File: config.mk
export PLATFORM = asap7
export DESIGN_NAME = uart_adder_engine
export DESIGN_NICKNAME = d
export VERILOG_FILES = /design/src/rtl/uart_adder_engine.sv
export SDC_FILE = /design/constraint.sdc
export NUM_CORES = 1
export LEC_CHECK = 0
export BUFFER_PORTS_ARGS = -buffer_cell BUFx2_ASAP7_75t_R
export CAP_MARGIN = 15
export CORE_UTILIZATION = 60
export CORNER = TC
export DETAILED_ROUTE_END_ITERATION = 8
export MAX_ROUTING_LAYER = M5
export PLACE_DENSITY = 0.76
export REMOVE_ABC_BUFFERS = 1
export SYNTH_ARGS = -nofsm -noshare
export SYNTH_HDL_FRONTEND = slang
export SYNTH_SLANG_ARGS = --single-unit
File: constraint.sdc
# times in ps, capacitances in fF
create_clock -name clk -period 2350 [get_ports clk]
set_clock_uncertainty 10 [all_clocks]
set_input_delay 235 -clock clk [delete_from_list [all_inputs] [get_ports clk]]
set_output_delay 235 -clock clk [all_outputs]
set_load 2 [all_outputs]
File: src/rtl/uart_adder_engine.sv
// uart_adder_engine: UART-fed adder/subtractor; receives {cmd, A, B} and transmits back {carry/borrow, result}
// Ports: clk, rst (async, active high); rx/tx 8N1 UART lines, idle high;
//        result (WIDTH+1, MSB = carry or borrow), result_valid (pulse when result updates),
//        busy (command accepted until last response stop bit), frame_err (pulse on bad stop bit or timeout)
module uart_adder_engine #(
    parameter int WIDTH        = 64,
    parameter int CLKS_PER_BIT = 868
) (
    input  logic           clk,
    input  logic           rst,
    input  logic           rx,
    output logic           tx,
    output logic [WIDTH:0] result,
    output logic           result_valid,
    output logic           busy,
    output logic           frame_err
);
    localparam int NB  = WIDTH / 8;
    localparam int BW  = $clog2(NB + 1);
    localparam int RCW = $clog2(CLKS_PER_BIT);
    localparam int CW  = $clog2(20 * CLKS_PER_BIT);
    localparam logic [RCW-1:0] HALF_M1 = RCW'(CLKS_PER_BIT / 2 - 1);
    localparam logic [RCW-1:0] FULL_M1 = RCW'(CLKS_PER_BIT - 1);
    localparam logic [CW-1:0]  TO_M1   = CW'(20 * CLKS_PER_BIT - 1);
    localparam logic [BW-1:0]  LAST    = BW'(NB - 1);
    localparam logic [BW-1:0]  NB_V    = BW'(NB);

    typedef enum logic [2:0] {IDLE, LOAD_A, LOAD_B, CALC, SEND} state_t;
    state_t state_q, state_d;

    logic [1:0]     sync_q, arm_q;
    logic           rx_prev_q, rx_act_q;
    logic [RCW-1:0] rx_cnt_q;
    logic [3:0]     rx_bit_q;
    logic [7:0]     rx_sh_q;
    logic           rx_s, rx_tick, byte_vld, stop_err;

    logic [1:0]       mode_q, mode_d;
    logic [WIDTH-1:0] a_q, a_d, b_q, b_d;
    logic [BW-1:0]    idx_q, idx_d;
    logic [CW-1:0]    to_q, to_d;
    logic [WIDTH:0]   result_q, result_d;
    logic             valid_q, valid_d, err_q, err_d;
    logic             tx_q, tx_d;
    logic [7:0]       tx_sh_q, tx_sh_d;
    logic [3:0]       tx_bit_q, tx_bit_d;
    logic [RCW-1:0]   tx_cnt_q, tx_cnt_d;

    logic [WIDTH:0]   rca, cla, csa, sub, calc;
    logic [WIDTH-1:0] g, p;
    logic             cy;

    assign rx_s     = sync_q[1];
    // rx_bit_q: 0 = start, 1..8 = data, 9 = stop; the start bit is checked half a bit in
    assign rx_tick  = rx_act_q && rx_cnt_q == ((rx_bit_q == 4'd0) ? HALF_M1 : FULL_M1);
    assign byte_vld = rx_tick && rx_bit_q == 4'd9 && rx_s;
    assign stop_err = rx_tick && rx_bit_q == 4'd9 && !rx_s;

    // arm_q waits two cycles for the synchroniser to hold real samples, then for rx to idle high
    always_ff @(posedge clk or posedge rst) begin
        if (rst) begin
            sync_q    <= 2'b11;
            arm_q     <= '0;
            rx_prev_q <= 1'b0;
            rx_act_q  <= 1'b0;
            rx_cnt_q  <= '0;
            rx_bit_q  <= '0;
            rx_sh_q   <= '0;
        end else begin
            sync_q    <= {sync_q[0], rx};
            rx_prev_q <= rx_s;
            if (arm_q != 2'd3 && (arm_q != 2'd2 || rx_s)) arm_q <= arm_q + 2'd1;
            if (!rx_act_q) begin
                rx_act_q <= arm_q == 2'd3 && rx_prev_q && !rx_s;
                rx_cnt_q <= '0;
                rx_bit_q <= '0;
            end else if (rx_tick) begin
                rx_cnt_q <= '0;
                rx_bit_q <= rx_bit_q + 4'd1;
                if (rx_bit_q != 4'd0 && rx_bit_q != 4'd9) rx_sh_q <= {rx_s, rx_sh_q[7:1]};
                if ((rx_bit_q == 4'd0 && rx_s) || rx_bit_q == 4'd9) rx_act_q <= 1'b0;
            end else begin
                rx_cnt_q <= rx_cnt_q + RCW'(1);
            end
        end
    end

    // ripple chain, Kogge-Stone prefix carries, and a 3:2 compressor stage feeding one final add
    always_comb begin
        cy = 1'b0;
        for (int i = 0; i < WIDTH; i++) begin
            rca[i] = a_q[i] ^ b_q[i] ^ cy;
            cy     = (a_q[i] & b_q[i]) | (cy & (a_q[i] ^ b_q[i]));
        end
        rca[WIDTH] = cy;
        g = a_q & b_q;
        p = a_q ^ b_q;
        for (int s = 1; s < WIDTH; s = s * 2) begin
            g = g | (p & (g << s));
            p = p & (p << s);
        end
        cla = {g[WIDTH-1], (a_q ^ b_q) ^ {g[WIDTH-2:0], 1'b0}};
    end

    assign csa  = {1'b0, a_q ^ b_q} + {a_q & b_q, 1'b0};
    assign sub  = {1'b0, a_q} - {1'b0, b_q};
    assign calc = mode_q == 2'd0 ? rca : mode_q == 2'd1 ? cla : mode_q == 2'd2 ? csa : sub;

    always_comb begin
        state_d  = state_q;
        mode_d   = mode_q;
        a_d      = a_q;
        b_d      = b_q;
        idx_d    = idx_q;
        to_d     = '0;
        result_d = result_q;
        valid_d  = 1'b0;
        err_d    = 1'b0;
        tx_d     = tx_q;
        tx_sh_d  = tx_sh_q;
        tx_bit_d = tx_bit_q;
        tx_cnt_d = tx_cnt_q;
        case (state_q)
            IDLE: begin
                err_d = stop_err;
                if (byte_vld) begin
                    mode_d  = rx_sh_q[1:0];
                    idx_d   = '0;
                    state_d = LOAD_A;
                end
            end
            LOAD_A, LOAD_B: begin
                to_d = rx_act_q ? '0 : to_q + CW'(1);
                if (stop_err || to_q == TO_M1) begin
                    err_d   = 1'b1;
                    state_d = IDLE;
                end else if (byte_vld) begin
                    if (state_q == LOAD_A) a_d[{idx_q, 3'b000} +: 8] = rx_sh_q;
                    else b_d[{idx_q, 3'b000} +: 8] = rx_sh_q;
                    idx_d = idx_q == LAST ? '0 : idx_q + BW'(1);
                    if (idx_q == LAST) state_d = state_q == LOAD_A ? LOAD_B : CALC;
                end
            end
            CALC: begin
                result_d = calc;
                valid_d  = 1'b1;
                tx_d     = 1'b0;
                tx_sh_d  = calc[7:0];
                tx_bit_d = '0;
                tx_cnt_d = '0;
                idx_d    = '0;
                state_d  = SEND;
            end
            SEND: begin
                // tx_bit_q: 0 = start, 1..8 = data, 9 = stop; idx_q == NB_V is the carry/borrow byte
                if (tx_cnt_q != FULL_M1) begin
                    tx_cnt_d = tx_cnt_q + RCW'(1);
                end else begin
                    tx_cnt_d = '0;
                    tx_bit_d = tx_bit_q + 4'd1;
                    if (tx_bit_q < 4'd8) begin
                        tx_d    = tx_sh_q[0];
                        tx_sh_d = tx_sh_q >> 1;
                    end else if (tx_bit_q == 4'd8) begin
                        tx_d = 1'b1;
                    end else if (idx_q == NB_V) begin
                        state_d = IDLE;
                    end else begin
                        idx_d    = idx_q + BW'(1);
                        tx_bit_d = '0;
                        tx_d     = 1'b0;
                        tx_sh_d  = idx_q == LAST ? {7'b0, result_q[WIDTH]} : result_q[{idx_q + BW'(1), 3'b000} +: 8];
                    end
                end
            end
            default: state_d = IDLE;
        endcase
    end

    always_ff @(posedge clk or posedge rst) begin
        if (rst) begin
            state_q  <= IDLE;
            mode_q   <= '0;
            a_q      <= '0;
            b_q      <= '0;
            idx_q    <= '0;
            to_q     <= '0;
            result_q <= '0;
            valid_q  <= 1'b0;
            err_q    <= 1'b0;
            tx_q     <= 1'b1;
            tx_sh_q  <= '0;
            tx_bit_q <= '0;
            tx_cnt_q <= '0;
        end else begin
            state_q  <= state_d;
            mode_q   <= mode_d;
            a_q      <= a_d;
            b_q      <= b_d;
            idx_q    <= idx_d;
            to_q     <= to_d;
            result_q <= result_d;
            valid_q  <= valid_d;
            err_q    <= err_d;
            tx_q     <= tx_d;
            tx_sh_q  <= tx_sh_d;
            tx_bit_q <= tx_bit_d;
            tx_cnt_q <= tx_cnt_d;
        end
    end

    assign tx           = tx_q;
    assign result       = result_q;
    assign result_valid = valid_q;
    assign frame_err    = err_q;
    assign busy         = state_q != IDLE;
endmodule
File: asap7_excerpts/config.mk
# From asap7/config.mk (excerpt)
# A value set with ?= is a default, which the design's own settings replace.
export DONT_USE_CELLS          = *x1p*_ASAP7* *xp*_ASAP7*
export DONT_USE_CELLS          += SDF* ICG*
export IO_PLACER_H             ?= M4
export IO_PLACER_V             ?= M5
export MIN_ROUTING_LAYER       ?= M2
export MIN_CLK_ROUTING_LAYER   ?= M4
export MAX_ROUTING_LAYER       ?= M7
File: asap7_excerpts/tech.lef
# From asap7/lef/asap7_tech_1x_201209.lef (excerpt)
LAYER M1
  TYPE ROUTING ;
  DIRECTION VERTICAL ;
  PITCH 0.036 ;
  WIDTH 0.018 ;
END M1
LAYER M2
  TYPE ROUTING ;
  DIRECTION HORIZONTAL ;
  WIDTH 0.018 ;
  PITCH 0.045 0.036 ;
END M2
LAYER M3
  TYPE ROUTING ;
  DIRECTION VERTICAL ;
  PITCH 0.036 ;
  WIDTH 0.018 ;
END M3
LAYER M4
  TYPE ROUTING ;
  DIRECTION HORIZONTAL ;
  PITCH 0.048 ;
  WIDTH 0.024 ;
END M4
LAYER M5
  TYPE ROUTING ;
  DIRECTION VERTICAL ;
  PITCH 0.048 ;
  WIDTH 0.024 ;
END M5
LAYER M6
  TYPE ROUTING ;
  DIRECTION HORIZONTAL ;
  PITCH 0.064 ;
  WIDTH 0.032 ;
END M6
LAYER M7
  TYPE ROUTING ;
  DIRECTION VERTICAL ;
  PITCH 0.064 ;
  WIDTH 0.032 ;
  TYPE ROUTING ;
  DIRECTION VERTICAL ;
END M7
# From asap7/lef/asap7sc7p5t_28_R_1x_220121a.lef (excerpt)
SITE asap7sc7p5t
  CLASS CORE ;
  SIZE 0.054 BY 0.270 ;
END asap7sc7p5t
File: asap7_excerpts/setRC.tcl
# From asap7/setRC.tcl (excerpt)
# Resistance in kohm and capacitance in fF, per um of wire. Final timing uses extracted values instead.
set_layer_rc -layer M2 -resistance 4.62311E-02 -capacitance 1.84542E-01
set_layer_rc -layer M3 -resistance 3.63251E-02 -capacitance 1.53955E-01
set_layer_rc -layer M4 -resistance 2.03083E-02 -capacitance 1.89434E-01
set_layer_rc -layer M5 -resistance 1.93005E-02 -capacitance 1.71593E-01
set_layer_rc -layer M6 -resistance 1.18619E-02 -capacitance 1.76146E-01
set_layer_rc -layer M7 -resistance 1.25311E-02 -capacitance 1.47030E-01
set_wire_rc -signal -resistance 3.23151E-02 -capacitance 1.73323E-01
set_wire_rc -clock -resistance 5.13971E-02 -capacitance 1.44549E-01
File: asap7_excerpts/cells.lib
/* An excerpt, not the whole library; the values are those that the flow read. Cells: for some kinds
   of gate, the type with the most total area after synthesis (run 1). It also covers part of the
   worst setup path after layout (run 1). Some of that path's arcs have their delay table, in full.
   All files have the units and conditions of the first. Everything else is left out. */
/* asap7/lib/NLDM/asap7sc7p5t_AO_RVT_TT_nldm_211120.lib.gz */
library (asap7sc7p5t_AO_RVT_TT_nldm_211120) {
  delay_model : table_lookup;
  capacitive_load_unit (1,ff);
  leakage_power_unit : "1pW";
  time_unit : "1ps";
  voltage_unit : "1V";
  nom_temperature : 25;
  nom_voltage : 0.7;
  operating_conditions (PVT_0P7V_25C) {
    process : 1;
    temperature : 25;
    voltage : 0.7;
  }
  cell (AO21x1_ASAP7_75t_R) {
    area : 0.08748;
    leakage_power () {
      value : 121.333;
    }
    pin (Y) {
      direction : output;
      function : "(A1 * A2) + (B)";
    }
    pin (A1) {
      direction : input;
      capacitance : 0.556025;
    }
    pin (A2) {
      direction : input;
      capacitance : 0.57002;
    }
    pin (B) {
      direction : input;
      capacitance : 0.570737;
    }
  }
}
/* asap7/lib/NLDM/asap7sc7p5t_OA_RVT_TT_nldm_211120.lib.gz */
library (asap7sc7p5t_OA_RVT_TT_nldm_211120) {
  lu_table_template (delay_template_7x7_x1) {
    variable_1 : input_net_transition;
    variable_2 : total_output_net_capacitance;
  }
  cell (OA21x2_ASAP7_75t_R) {
    area : 0.10206;
    leakage_power () {
      value : 177.822;
    }
    pin (Y) {
      direction : output;
      function : "(A1 * B) + (A2 * B)";
      timing () {
        related_pin : "A1";
        timing_sense : positive_unate;
        timing_type : combinational;
        cell_fall (delay_template_7x7_x1) {
          index_1 ("5, 10, 20, 40, 80, 160, 320");
          index_2 ("1.44, 2.88, 5.76, 11.52, 23.04, 46.08, 92.16");
          values ( \
            "23.8591, 27.3456, 33.0815, 43.1277, 62.1637, 99.7438, 174.61", \
            "25.1168, 28.5936, 34.3381, 44.4101, 63.4601, 101.034, 175.903", \
            "27.6404, 31.1131, 36.8611, 46.9376, 66.0017, 103.549, 178.44", \
            "32.2388, 35.7356, 41.5246, 51.5884, 70.4543, 108.009, 182.874", \
            "39.1001, 42.8197, 48.804, 59.0562, 78.017, 115.582, 190.418", \
            "49.133, 53.105, 59.41, 69.9982, 89.3092, 126.96, 201.885", \
            "63.2581, 67.6833, 74.4906, 85.5832, 104.962, 142.539, 217.486" \
          );
        }
      }
    }
    pin (A1) {
      direction : input;
      capacitance : 0.554684;
    }
    pin (A2) {
      direction : input;
      capacitance : 0.584891;
    }
    pin (B) {
      direction : input;
      capacitance : 0.572654;
    }
  }
}
/* asap7/lib/NLDM/asap7sc7p5t_SEQ_RVT_TT_nldm_220123.lib */
library (asap7sc7p5t_SEQ_RVT_TT_nldm_220123) {
  lu_table_template (delay_template_7x7) {
    variable_1 : input_net_transition;
    variable_2 : total_output_net_capacitance;
  }
  cell (DFFASRHQNx1_ASAP7_75t_R) {
    area : 0.37908;
    leakage_power () {
      value : 288.555;
    }
    pin (QN) {
      direction : output;
      function : "IQN";
      timing () {
        related_pin : "CLK";
        timing_sense : non_unate;
        timing_type : rising_edge;
        cell_rise (delay_template_7x7) {
          index_1 ("5, 10, 20, 40, 80, 160, 320");
          index_2 ("0.72, 1.44, 2.88, 5.76, 11.52, 23.04, 46.08");
          values ( \
            "51.286, 56.4726, 65.0016, 79.1087, 103.387, 149.391, 240.437", \
            "53.0107, 58.1956, 66.7304, 80.8384, 105.117, 151.12, 242.151", \
            "56.3661, 61.5683, 70.0939, 84.197, 108.496, 154.343, 245.679", \
            "61.9452, 67.1315, 75.668, 89.7751, 114.05, 160.054, 251.087", \
            "69.8395, 75.034, 83.5705, 97.6775, 121.97, 167.944, 259.157", \
            "80.5917, 85.7686, 94.3048, 108.414, 132.658, 178.637, 269.669", \
            "94.6007, 99.7828, 108.309, 122.414, 146.703, 192.672, 283.54" \
          );
        }
      }
    }
    pin (CLK) {
      direction : input;
      capacitance : 0.462899;
    }
    pin (D) {
      direction : input;
      capacitance : 0.561679;
    }
    pin (RESETN) {
      direction : input;
      capacitance : 0.73979;
    }
    pin (SETN) {
      direction : input;
      capacitance : 1.07945;
    }
    ff (IQN,IQNN) {
      clear : "!SETN";
      clocked_on : "CLK";
      next_state : "!D";
      preset : "!RESETN";
    }
  }
}
/* asap7/lib/NLDM/asap7sc7p5t_SIMPLE_RVT_TT_nldm_211120.lib.gz */
library (asap7sc7p5t_SIMPLE_RVT_TT_nldm_211120) {
  lu_table_template (delay_template_7x7_x1) {
    variable_1 : input_net_transition;
    variable_2 : total_output_net_capacitance;
  }
  cell (NAND2x1_ASAP7_75t_R) {
    area : 0.08748;
    leakage_power () {
      value : 91.2355;
    }
    pin (Y) {
      direction : output;
      function : "(!A) + (!B)";
    }
    pin (A) {
      direction : input;
      capacitance : 0.990183;
    }
    pin (B) {
      direction : input;
      capacitance : 0.990331;
    }
  }
  cell (OR3x1_ASAP7_75t_R) {
    area : 0.08748;
    pin (Y) {
      direction : output;
      function : "(A) + (B) + (C)";
      timing () {
        related_pin : "B";
        timing_sense : positive_unate;
        timing_type : combinational;
        cell_fall (delay_template_7x7_x1) {
          index_1 ("5, 10, 20, 40, 80, 160, 320");
          index_2 ("0.72, 1.44, 2.88, 5.76, 11.52, 23.04, 46.08");
          values ( \
            "27.4302, 31.0292, 36.947, 47.2419, 66.3424, 103.807, 178.462", \
            "28.5706, 32.1562, 38.094, 48.3869, 67.5059, 104.964, 179.622", \
            "30.9661, 34.5532, 40.4876, 50.7821, 69.9154, 107.366, 182.025", \
            "35.4464, 39.0772, 45.0603, 55.3883, 74.5117, 111.955, 186.613", \
            "42.1911, 46.0072, 52.2006, 62.8343, 82.1971, 119.682, 194.327", \
            "52.2049, 56.285, 62.7755, 73.5906, 93.0974, 131.046, 205.641", \
            "67.7803, 72.1708, 79.2073, 90.3937, 110.074, 147.822, 223.104" \
          );
        }
      }
    }
    pin (A) {
      direction : input;
      capacitance : 0.591509;
    }
    pin (B) {
      direction : input;
      capacitance : 0.553062;
    }
    pin (C) {
      direction : input;
      capacitance : 0.553348;
    }
  }
}
Cells and area after synthesis (run 1), for the excerpt's cell types
instances and area
  library cell      number  area (um2)
  DFFASRHQNx1       270     102.352
  OA21x2            266     27.148
  AO21x1            269     23.532
  NAND2x1           239     20.908
  OR3x1             74      6.474
  other types (46)  1,582   159.491
  all cells         2,700   339.904

Worst setup path after layout (run 1), arc by arc
Loads are pin plus wire capacitance. Wire resistance can move a delay away from a plain table lookup.

launch
  path kind = flip-flop to flip-flop
  clock arrival at the launching flip-flop = 88.7 ps

arcs
  library cell  arc        transitions   wire delay to the input (ps)  slew at the input (ps)  output load (fF)  arc delay (ps)  output arrival (ps)
  DFFASRHQNx1   CLK -> QN  rise -> rise  0.0                           17.0                    4.66              77.6            166.3
  AND4x1        C -> Y     rise -> rise  0.2                           56.5                    1.99              44.3            210.7
  AND4x1        D -> Y     rise -> rise  0.1                           26.6                    1.67              38.2            249.1
  NAND2x1       B -> Y     rise -> fall  0.1                           23.4                    0.59              10.1            259.3
  AO21x1        A1 -> Y    fall -> fall  0.0                           13.9                    5.39              38.9            298.2
  OR3x1         B -> Y     fall -> fall  0.7                           42.4                    1.72              40.6            339.5
  NOR2x1        B -> Y     fall -> rise  0.1                           20.4                    6.74              35.5            375.1
  AND4x1        A -> Y     rise -> rise  2.6                           69.9                    12.37             86.5            464.2
  AND2x2        B -> Y     rise -> rise  1.4                           124.5                   22.37             76.9            542.5
  NAND2x1       B -> Y     rise -> fall  14.4                          121.8                   6.23              51.4            608.4
  OA21x2        A1 -> Y    fall -> fall  0.9                           66.8                    0.75              35.1            644.3

at the end point
  arrival time = 644.4 ps
  data required time = 2,416.7 ps
  path slack = 1,772.3 ps

==> results of run 1 <==
path summary, 6_finish.rpt:
check	endpoint	slack [ps]	from	cells past startpoint
hold reg to reg	sync_q[1]	37	sync_q[0]	1
min in group asynchronous	rx_bit_q[3]	157	rst	2
hold / removal	sync_q[1]	37	sync_q[0]	1
setup reg to reg	a_q[11]	1772	rx_bit_q[1]	10
setup / recovery	a_q[11]	1772	rx_bit_q[1]	10
max in group asynchronous	tx	1827	rst	5
critical path, stage by stage, from the launching register on:
cell	delay, ps
DFFASRHQNx1	78
AND4x1	44
AND4x1	38
NAND2x1	10
AO21x1	39
OR3x1	41
NOR2x1	36
AND4x1	86
AND2x2	77
NAND2x1	51
OA21x2	35
cell families (layout without fill, tap and decap cells):
kind of cell / Yosys count / in the layout / share of synthesized area, %
AO/OA/AOI/OAI: 849 / 849 / 27.14
AND/OR/NAND/NOR: 947 / 947 / 25.08
XOR/XNOR: 163 / 163 / 7.704
flip-flops: 270 / 270 / 30.11
buffers and inverters: 385 / 355 / 6.434
other: 1 / 270 / 0.01287
adder cells (fa/ha/maj): 85 / 85 / 3.522
metal layers:
layer	track usage [%]	share of wire, %
M5	1.841	1.7
M6	-	0
M2	36.74	35
M3	30.10	48
M7	-	0
M4	3.912	15
synthesized netlist by cell type (19+ instances only):
| library cell | number |
|---|---|
| AOI21x1 | 32 |
| AO221x1 | 23 |
| AO22x1 | 28 |
| OA211x2 | 77 |
| AO32x1 | 28 |
| AND4x1 | 27 |
| MAJx2 | 73 |
| OR3x1 | 74 |
| BUFx2 | 110 |
| XOR2x2 | 61 |
| XNOR2x2 | 99 |
| AND3x1 | 119 |
| INVx1 | 245 |
| OR4x1 | 34 |
| DFFASRHQNx1 | 270 |
| NAND2x1 | 239 |
| AND2x2 | 187 |
| OAI21x1 | 64 |
| BUFx3 | 19 |
| AO21x1 | 269 |
| OA21x2 | 266 |
| OR2x2 | 138 |
| NOR2x1 | 102 |
metrics by stage:
stage	setup WS (ps)	utilization, %	hold WS (ps)	total power, mW	instances
6_report	1772	64.25	36.79	0.1971	3113
2_1_floorplan	1077	-	36.63	0.09427	2829
3_5_place_dp	1774	63.02	37.24	0.09562	3084
4_1_cts	1785	64.17	36.69	0.1970	3112
5_1_grt	1762	64.25	37.34	0.2024	3113
3_3_place_gp	1776	63.02	37.55	0.09543	3084
final cells by class:
type                    count  area [um^2]  area share [%]
clock buffers              24        6.094           1.700
clock inverters             4       0.3062         0.08539
inverters                 245        10.76           3.001
multi-input cells        2044        215.6           60.14
flip-flops and latches    270        102.4           28.54
well taps                 174        5.074           1.415
tie cells                 270        11.81           3.293
repair buffers             82        6.546           1.826
where the power goes:
part | leakage, nW | internal (mW) | switching [mW]
logic | 314 | 0.00443 | 0.00819
clock network | 9.68 | 0.0545 | 0.0484
registers | 38.3 | 0.0783 | 0.00284
sequential cells by signal (all words and copies together), names as in the netlist:
register	flops
state_q	3
frame_err	1
tx_bit_q	4
idx_q	4
rx_cnt_q	10
b_q	64
rx_act_q	1
mode_q	2
rx_bit_q	4
sync_q	2
result_valid	1
tx_cnt_q	10
a_q	64
rx_prev_q	1
to_q	15
tx_sh_q	8
arm_q	2
rx_sh_q	8
result	65
tx	1
==> out/metrics.csv, run 1 <==
stage,metric,value,unit
status,status,completed,
place,place.gp.congestion,0.7416,
critical_path,crit_arrival,644,ps
final_layout,layout_common_cells,"270 x DFFASRHQNx1, 270 x TIEHIx1, 269 x AO21x1, 266 x OA21x2, 244 x INVx1",
floorplan,core-area,558.1,um^2
drt,first_pass_iters,5,
synth,synth_top_area_share,30.11,%
sta,final.min_clock_period,577.7,ps
clocking,cts.path.max_buffers,3,
final_layout,drive_gt1_share,35.62,%
place,placed_area,351.7,um^2
sta,setup_tns,0,ps
sta,tightest_slew,226.5,ps
critical_path,endpoint_kind,register,
critical_path,cp-start-kind,register,
sta,hold_viol,0,
synth,ys_top_cells_by_area,"DFFASRHQNx1 30%, OA21x2 8.0%, AO21x1 6.9%, NAND2x1 6.2%, AND2x2 4.8%",
clocking,clkLatencyLatePin,90,ps
power_and_ir_drop,p_leak,361.9,nW
clocking,clk_pin_slew_worst_paths,17,ps
sta,setup_viol,0,
synth,synth_warnings,1,
sta,fmax,1731,MHz
floorplan,die_width,25.80,um
floorplan,die_area,665.7,um^2
clocking,numClockSinks,270,
floorplan,num_io_pins,72,
drt,routed-wl-m3,4125,um
synth,synthFlopType,DFFASRHQNx1,
drt,avgRoutedWirePerCell,2.733,um
synth,ys_types,51,
place,numPortBuffers,71,
final_layout,diodes,0,
grt,grt_start_max_net_pins,115,
floorplan,rows,87,
floorplan,initial_core_util,60.90,%
synth,syn_inst,2700,
grt,grt_use_total,19.37,%
critical_path,crit_type,register to register,
drt,avgViaCountPerCell,8.506,
place,dpl.hpwl,6698,um
synth,syn_area,339.9,um^2
drt,drc,0,
clocking,cts_buffers,17,
final_layout,fillers,2927,
synth,yosysSeqAreaShare,30.11,%
final_layout,area_delta_synth_final,5.495,%
drt,ant_nets,0,
floorplan,die_h,25.80,um
clocking,cts_tree,built,
synth,avgSynthCellArea,0.1259,um^2
synth,ys_ff_latch,270,
final_layout,nNetsFinal,2944,
drt,wl_m4,1295,um
drt,num_vias,26480,
job,cap_violations,0,
sta,max_slew_margin,29.21,%
clocking,clock-root-buffer,BUFx8,
hold_path,hp-class,register to register,
clocking,htreeDepth,1,
drt,drtIter0Drc,721,
final_layout,final_area,358.6,um^2
power_and_ir_drop,pwr_density_cell,549.6,nW/um^2
synth,synthArstFlopShare,100.0,%
grt,grt_pass1_wl,12680,um
clocking,ctsResizeCount,0,
grt,grt_pass1_vias,22680,
drt,routed_wl,8508,um
critical_path,cp_max_fo,27,
clocking,cts-hold-fix-buffers,0,
sta,fin_crit_sh,24.58,%
synth,yosysTopAreaCell,DFFASRHQNx1,
power_and_ir_drop,ir_drop,0.4433,mV
sta,slew_violations,0,
critical_path,critical_path_required,2417,ps
drt,m2Wirelength,2939,um
clocking,cts_setup_buffers,0,
grt,grt_remaining_overflow,0,
sta,rsz0062_at_grt,false,
No activity file was read; power rests on OpenSTA's default activity.
==> run 2, diff against run 1 <==
--- a/config.mk
+++ b/config.mk
@@ -7,11 +7,11 @@
 export LEC_CHECK = 0
 export BUFFER_PORTS_ARGS = -buffer_cell BUFx2_ASAP7_75t_R
 export CAP_MARGIN = 15
-export CORE_UTILIZATION = 60
+export CORE_UTILIZATION = 58
 export CORNER = TC
 export DETAILED_ROUTE_END_ITERATION = 8
 export MAX_ROUTING_LAYER = M5
-export PLACE_DENSITY = 0.76
+export PLACE_DENSITY = 0.77
 export REMOVE_ABC_BUFFERS = 1
 export SYNTH_ARGS = -nofsm -noshare
 export SYNTH_HDL_FRONTEND = slang
==> constraint.sdc (replaced) <==
# times in ps, capacitances in fF
create_clock -name clk -period 516 [get_ports clk]
set_clock_uncertainty 10 [all_clocks]
set_input_delay 51.6 -clock clk [delete_from_list [all_inputs] [get_ports clk]]
set_output_delay 51.6 -clock clk [all_outputs]
set_load 2 [all_outputs]
==> run 2 against run 1 <==
Against the previous run:
- total power increased to 4.6 times the previous value
- count of clock-buffer cells in the layout unchanged
- largest power group unchanged
- fmax increased by 15%
- critical path depth decreased by 1
- cell area increased by 1.6%
- largest cell class unchanged
- wire length increased by 3.7%
==> out/metrics.csv, run 2 (same netlist as run 1, synthesis figures left out) <==
stage,metric,value,unit,change
drt,drtIter0Drc,708,,-1.8%
clocking,cts-hold-fix-buffers,5,,+5
floorplan,die_area,686.9,um^2,+3.2%
power_and_ir_drop,p_leak,374.4,nW,+3.4%
final_layout,nNetsFinal,3004,,+2.0%
drt,avgRoutedWirePerCell,2.777,um,+1.6%
sta,tightest_slew,246.3,ps,+19.75 ps
final_layout,drive_gt1_share,36.93,%,+1.3 points
critical_path,crit_slowest_cell,INVx1,,
clocking,cts_buffers,17,,unchanged
grt,grt_busiest_layer,M2,,
job,cap_violations,0,,unchanged
sta,fin_crit_sh,97.56,%,+73 points
place,dpl.hpwl,7046,um,+5.2%
grt,grt_util_m2,36.70,%,-0.041 points
drt,routed_wl,8825,um,+3.7%
sta,worst_hold_slack,10.33,ps,-26.46 ps
floorplan,initial_core_util,58.60,%,-2.3 points
sta,final.min_clock_period,503.4,ps,-74.31 ps
drt,first_pass_iters,7,,+2
power_and_ir_drop,ir_drop,1.908,mV,+330%
status,status,completed,,
grt,grt_use_total,19.79,%,+0.42 points
critical_path,critical_path_required,585,ps,-1832 ps
drt,m2Wirelength,2919,um,-0.68%
critical_path,r2r_slack,13,ps,-1760 ps
critical_path,crit_arrival,572,ps,-73 ps
grt,grt_remaining_overflow,0,,unchanged
final_layout,largest_reg_flops,65,,unchanged
critical_path,cp_max_fo,23,,-15%
sta,slew_violations,0,,unchanged
final_layout,layout_common_cells,"270 x DFFASRHQNx1, 270 x TIEHIx1, 269 x AO21x1, 266 x OA21x2, 244 x INVx1",,
clocking,htreeDepth,1,,unchanged
floorplan,die_h,26.21,um,+1.6%
critical_path,endpoint_kind,register,,
critical_path,cpLargestDelayFamily,compound AO/OA/AOI/OAI gates,,
grt,grt_pass1_wl,13110,um,+3.4%
floorplan,rows,89,,+2.3%
floorplan,die_width,26.21,um,+1.6%
floorplan,core-area,580.0,um^2,+3.9%
clocking,cts.path.max_buffers,3,,unchanged
clocking,clk_pin_slew_worst_paths,18,ps,about the same
critical_path,worst-path-buf-inv,1,,+1
clocking,cts_tree,built,,
drt,ant_nets,0,,unchanged
sta,fmax,1987,MHz,+15%
clocking,numClockSinks,270,,unchanged
clocking,clock-root-buffer,BUFx8,,
power_and_ir_drop,pwr_density_cell,2507,nW/um^2,+360%
final_layout,fillers,3062,,+4.6%
drt,wl_m4,1414,um,+9.2%
clocking,ctsResizeCount,0,,unchanged
grt,gr-usage-m3,30.75,%,+0.65 points
sta,setup_viol,0,,unchanged
sta,hold_viol,0,,unchanged
drt,num_vias,26800,,+1.2%
critical_path,crit_path_cell_trace,INVx1 > OA211x2 > OR3x1 > AO32x1 > NAND2x1 > AO32x1 > NAND2x1 > OA21x2 > OA21x2,,
hold_path,hp-class,primary input to async pin,,
grt,grt_start_max_net_pins,82,,-29%
drt,avgViaCountPerCell,8.434,,-0.85%
final_layout,diodes,0,,unchanged
floorplan,num_io_pins,72,,unchanged
grt,grt_use_m4,4.496,%,+0.58 points
critical_path,crit_type,register to register,,
final_layout,area_delta_synth_final,7.193,%,
clocking,clkLatencyLatePin,91,ps,about the same
critical_path,critPathMaxStageDelay,112,ps,+26 ps
place,numPortBuffers,71,,unchanged
grt,grt_pass1_vias,22910,,+1.0%
sta,setup_tns,0,ps,unchanged
sta,max_slew_margin,23.04,%,-6.2 points
drt,drc,0,,unchanged
place,place.gp.congestion,0.7539,,+1.7%
sta,rsz0062_at_grt,false,,
critical_path,cp-start-kind,register,,
clocking,cts_setup_buffers,0,,unchanged
drt,routed-wl-m3,4298,um,+4.2%
-- run 2: final cells by class --
type	count	area, um^2	share of cell area [%]
Clock buffer	24	6.197	1.701
Timing Repair Buffer	142	12.00	3.293
Multi-Input combinational cell	2044	215.6	59.18
Tie cell	270	11.81	3.241
Tap cell	178	5.190	1.425
Inverter	245	10.76	2.953
Clock inverter	5	0.4082	0.1120
Sequential cell	270	102.4	28.09
-- run 2: layer usage --
layer / vias up / share of wire, %
M7: - / 0
M2: 14700 / 33
M3: 2346 / 49
M1: 9585 / -
M6: 0 / 0
M5: 0 / 2.2
M4: 172 / 16
-- run 2: worst paths after layout --
kind,from,to,cells after the start
min,rst,b_q[32],4
min reg2reg,sync_q[0],sync_q[1],1
max,idx_q[0],tx_sh_q[0],9
max in group asynchronous,rst,result[52],5
max reg2reg,idx_q[0],tx_sh_q[0],9
min in group clk,rx,sync_q[0],5
-- run 2: through the flow --
stage	power (mW)	worst slack, ps	util (%)	instance area [um^2]	cells
final	0.9136	12.61	62.82	364.4	3178
after global routing	0.9375	8.450	62.82	364.4	3178
after CTS	0.9139	26.56	62.80	364.3	3177
after detailed placement	0.4402	34.51	61.60	357.3	3143
after global placement	0.4390	36.00	61.60	357.3	3143
after floorplan	0.4281	-573.4	-	340.5	2829
-- run 2: power breakdown --
part	internal, mW	leakage (nW)	total, mW	switching, mW
clock network	0.254	9.98	0.480	0.226
logic	0.0241	326	0.0670	0.0426
registers	0.357	38.3	0.366	0.00970
-- run 2: worst register-to-register path, stage by stage (launching register included) --
cell and delay [ps]:
DFFASRHQNx1 110, INVx1 114, OA211x2 94, OR3x1 31, AO32x1 35, NAND2x1 13
AO32x1 29, NAND2x1 12, OA21x2 21, OA21x2 24
==> run 3, diff against run 2 <==
--- a/config.mk
+++ b/config.mk
@@ -6,12 +6,12 @@
 export NUM_CORES = 1
 export LEC_CHECK = 0
 export BUFFER_PORTS_ARGS = -buffer_cell BUFx2_ASAP7_75t_R
-export CAP_MARGIN = 15
 export CORE_UTILIZATION = 58
 export CORNER = TC
+export CTS_BUF_LIST = BUFx4_ASAP7_75t_R BUFx8_ASAP7_75t_R
 export DETAILED_ROUTE_END_ITERATION = 8
 export MAX_ROUTING_LAYER = M5
-export PLACE_DENSITY = 0.77
+export PLACE_DENSITY_LB_ADDON = 0.05
 export REMOVE_ABC_BUFFERS = 1
 export SYNTH_ARGS = -nofsm -noshare
 export SYNTH_HDL_FRONTEND = slang
==> run 3 against run 2 <==
Against the previous run:
- largest cell class unchanged
- fmax up 0.72%
- critical endpoint is now result[50]
- highest routed layer unchanged
- count of clock-buffer cells in the layout up 32
- flip-flop and latch count unchanged
==> out/metrics.csv, run 3 (same netlist as run 1, synthesis figures left out) <==
stage,metric,value,unit,change
floorplan,initial_core_util,58.60,%,unchanged
sta,hold_viol,0,,unchanged
floorplan,num_io_pins,72,,unchanged
grt,gr-usage-m3,31.68,%,+0.93 points
critical_path,cp_max_fo,9,,-61%
drt,drtIter0Drc,693,,-2.1%
drt,avgRoutedWirePerCell,2.854,um,+2.8%
floorplan,core-area,580.0,um^2,unchanged
final_layout,nNetsFinal,3031,,+0.90%
final_layout,final_area,368.3,um^2,+1.1%
drt,num_vias,27030,,+0.83%
grt,grt_remaining_overflow,0,,unchanged
clocking,cts_tree,built,,
floorplan,rows,89,,unchanged
grt,grt_busiest_layer,M2,,
floorplan,die_width,26.21,um,unchanged
grt,grt_use_m4,4.456,%,-0.040 points
hold_path,hp-class,primary input to async pin,,
clocking,cts_setup_buffers,0,,unchanged
sta,slew_violations,0,,unchanged
drt,ant_nets,0,,unchanged
sta,max_slew_margin,24.08,%,+1.0 points
job,cap_violations,0,,unchanged
critical_path,endpoint_kind,register,,
final_layout,drive_gt1_share,37.84,%,+0.90 points
grt,grt_use_total,20.74,%,+0.95 points
place,dp_slack,35.76,ps,+1.251 ps
clocking,numClockSinks,270,,unchanged
final_layout,area_delta_synth_final,8.369,%,
drt,first_pass_iters,5,,-2
clocking,clock-root-buffer,BUFx8,,
sta,setup_viol,0,,unchanged
final_layout,utilization,63.50,%,+0.69 points
clocking,cts_buffers,36,,+19
grt,grt_pass1_vias,23330,,+1.8%
sta,layout_setup_ws,16.21,ps,+3.595 ps
drt,avgViaCountPerCell,8.393,,-0.49%
final_layout,largest_reg_flops,65,,unchanged
drt,drc,0,,unchanged
sta,final.min_clock_period,499.8,ps,-3.595 ps
final_layout,multi_input_area,215.6,um^2,unchanged
drt,m2Wirelength,3295,um,+13%
drt,wl_m4,1269,um,-10%
place,place.gp.congestion,0.7678,,+1.8%
final_layout,diodes,0,,unchanged
floorplan,die_h,26.21,um,unchanged
clocking,clkLatencyLatePin,88,ps,-4 ps
final_layout,layout_common_cells,"270 x DFFASRHQNx1, 270 x TIEHIx1, 269 x AO21x1, 266 x OA21x2, 243 x INVx1",,
sta,fmax,2001,MHz,+0.72%
final_layout,final_cells,3220,,+1.3%
status,status,completed,,
sta,fin_crit_sh,96.86,%,-0.70 points
critical_path,reg2reg_depth,11,,+2
place,numPortBuffers,71,,unchanged
grt,grt_start_max_net_pins,71,,-13%
sta,setup_tns,0,ps,unchanged
clocking,htreeDepth,2,,+1
critical_path,crit_type,register to register,,
power_and_ir_drop,pwr_density_cell,2757,nW/um^2,+9.9%
grt,grt_pass1_wl,13580,um,+3.5%
grt,grt_util_m2,39.10,%,+2.4 points
critical_path,critical_path_required,574,ps,-11 ps
final_layout,regArea,102.4,um^2,unchanged
place,placed_area,358.1,um^2,+0.23%
power_and_ir_drop,p_leak,379.5,nW,+1.4%
critical_path,crit_arrival,557,ps,-15 ps
final_layout,fillers,3245,,+6.0%
critical_path,cp-start-kind,register,,
sta,rsz0062_at_grt,false,,
drt,routed-wl-m3,4416,um,+2.7%
clocking,cts.path.max_buffers,3,,unchanged
power_and_ir_drop,ir_drop,1.733,mV,-9.2%
clocking,clk_pin_slew_worst_paths,18,ps,about the same
place,dp.cells,3153,,+0.32%
drt,routed_wl,9190,um,+4.1%
floorplan,die_area,686.9,um^2,unchanged
sta,tightest_slew,242.9,ps,-3.342 ps
place,dpl.hpwl,7222,um,+2.5%
[run 3: metal layers]
metal / vias to the layer above / part of all wire [%]
M4: 164 / 14
M3: 2030 / 48
M5: 0 / 2.3
M2: 15180 / 36
M6: 0 / 0
M1: 9655 / -
M7: - / 0
[run 3: where the power goes]
group,internal (mW),total [mW],switching [mW]
registers,0.357,0.367,0.00974
clock network,0.344,0.583,0.238
logic,0.0233,0.0659,0.0422
[run 3: repair_timing]
| action | CTS | global route |
|---|---|---|
| resized for setup | 0 | 0 |
| hold endpoints to repair | 50 | 0 |
| hold buffers | 4 | 0 |
[run 3: per-stage QoR]
step | hold WS [ps] | total power [mW]
floorplan | 31.22 | 0.4281
global placement | 37.12 | 0.4385
detailed placement | 37.24 | 0.4400
CTS | 2.714 | 1.016
global route | 2.293 | 1.043
finish | 0.9676 | 1.016
[run 3: layout make-up]
cell class              instances  area share, %
multi-input cells            2044          58.54
flip-flops and latches        270          27.79
repair buffers                150          3.440
tie cells                     270          3.206
inverters                     245          2.925
clock buffers                  56          2.502
well taps                     178          1.409
clock inverters                 7         0.1900
[run 3: critical path, cell delays in order (launching register included)]
cell	delay [ps]
DFFASRHQNx1	76
XNOR2x2	53
AND4x1	49
AND5x1	63
NAND3x1	19
OR3x1	33
AO21x1	28
NAND3x1	33
AOI221x1	35
XOR2x2	37
AOI22x1	14
OA21x2	26
[run 3: final timing paths]
check / startpoint / endpoint / slack (ps)
min: rst / rx_cnt_q[7] / 1
max reg2reg: a_q[40] / result[50] / 16
max: a_q[40] / result[50] / 16
min reg2reg: sync_q[0] / sync_q[1] / 36
max in group asynchronous: rst / b_q[41] / 326
min in group clk: rx / sync_q[0] / 6
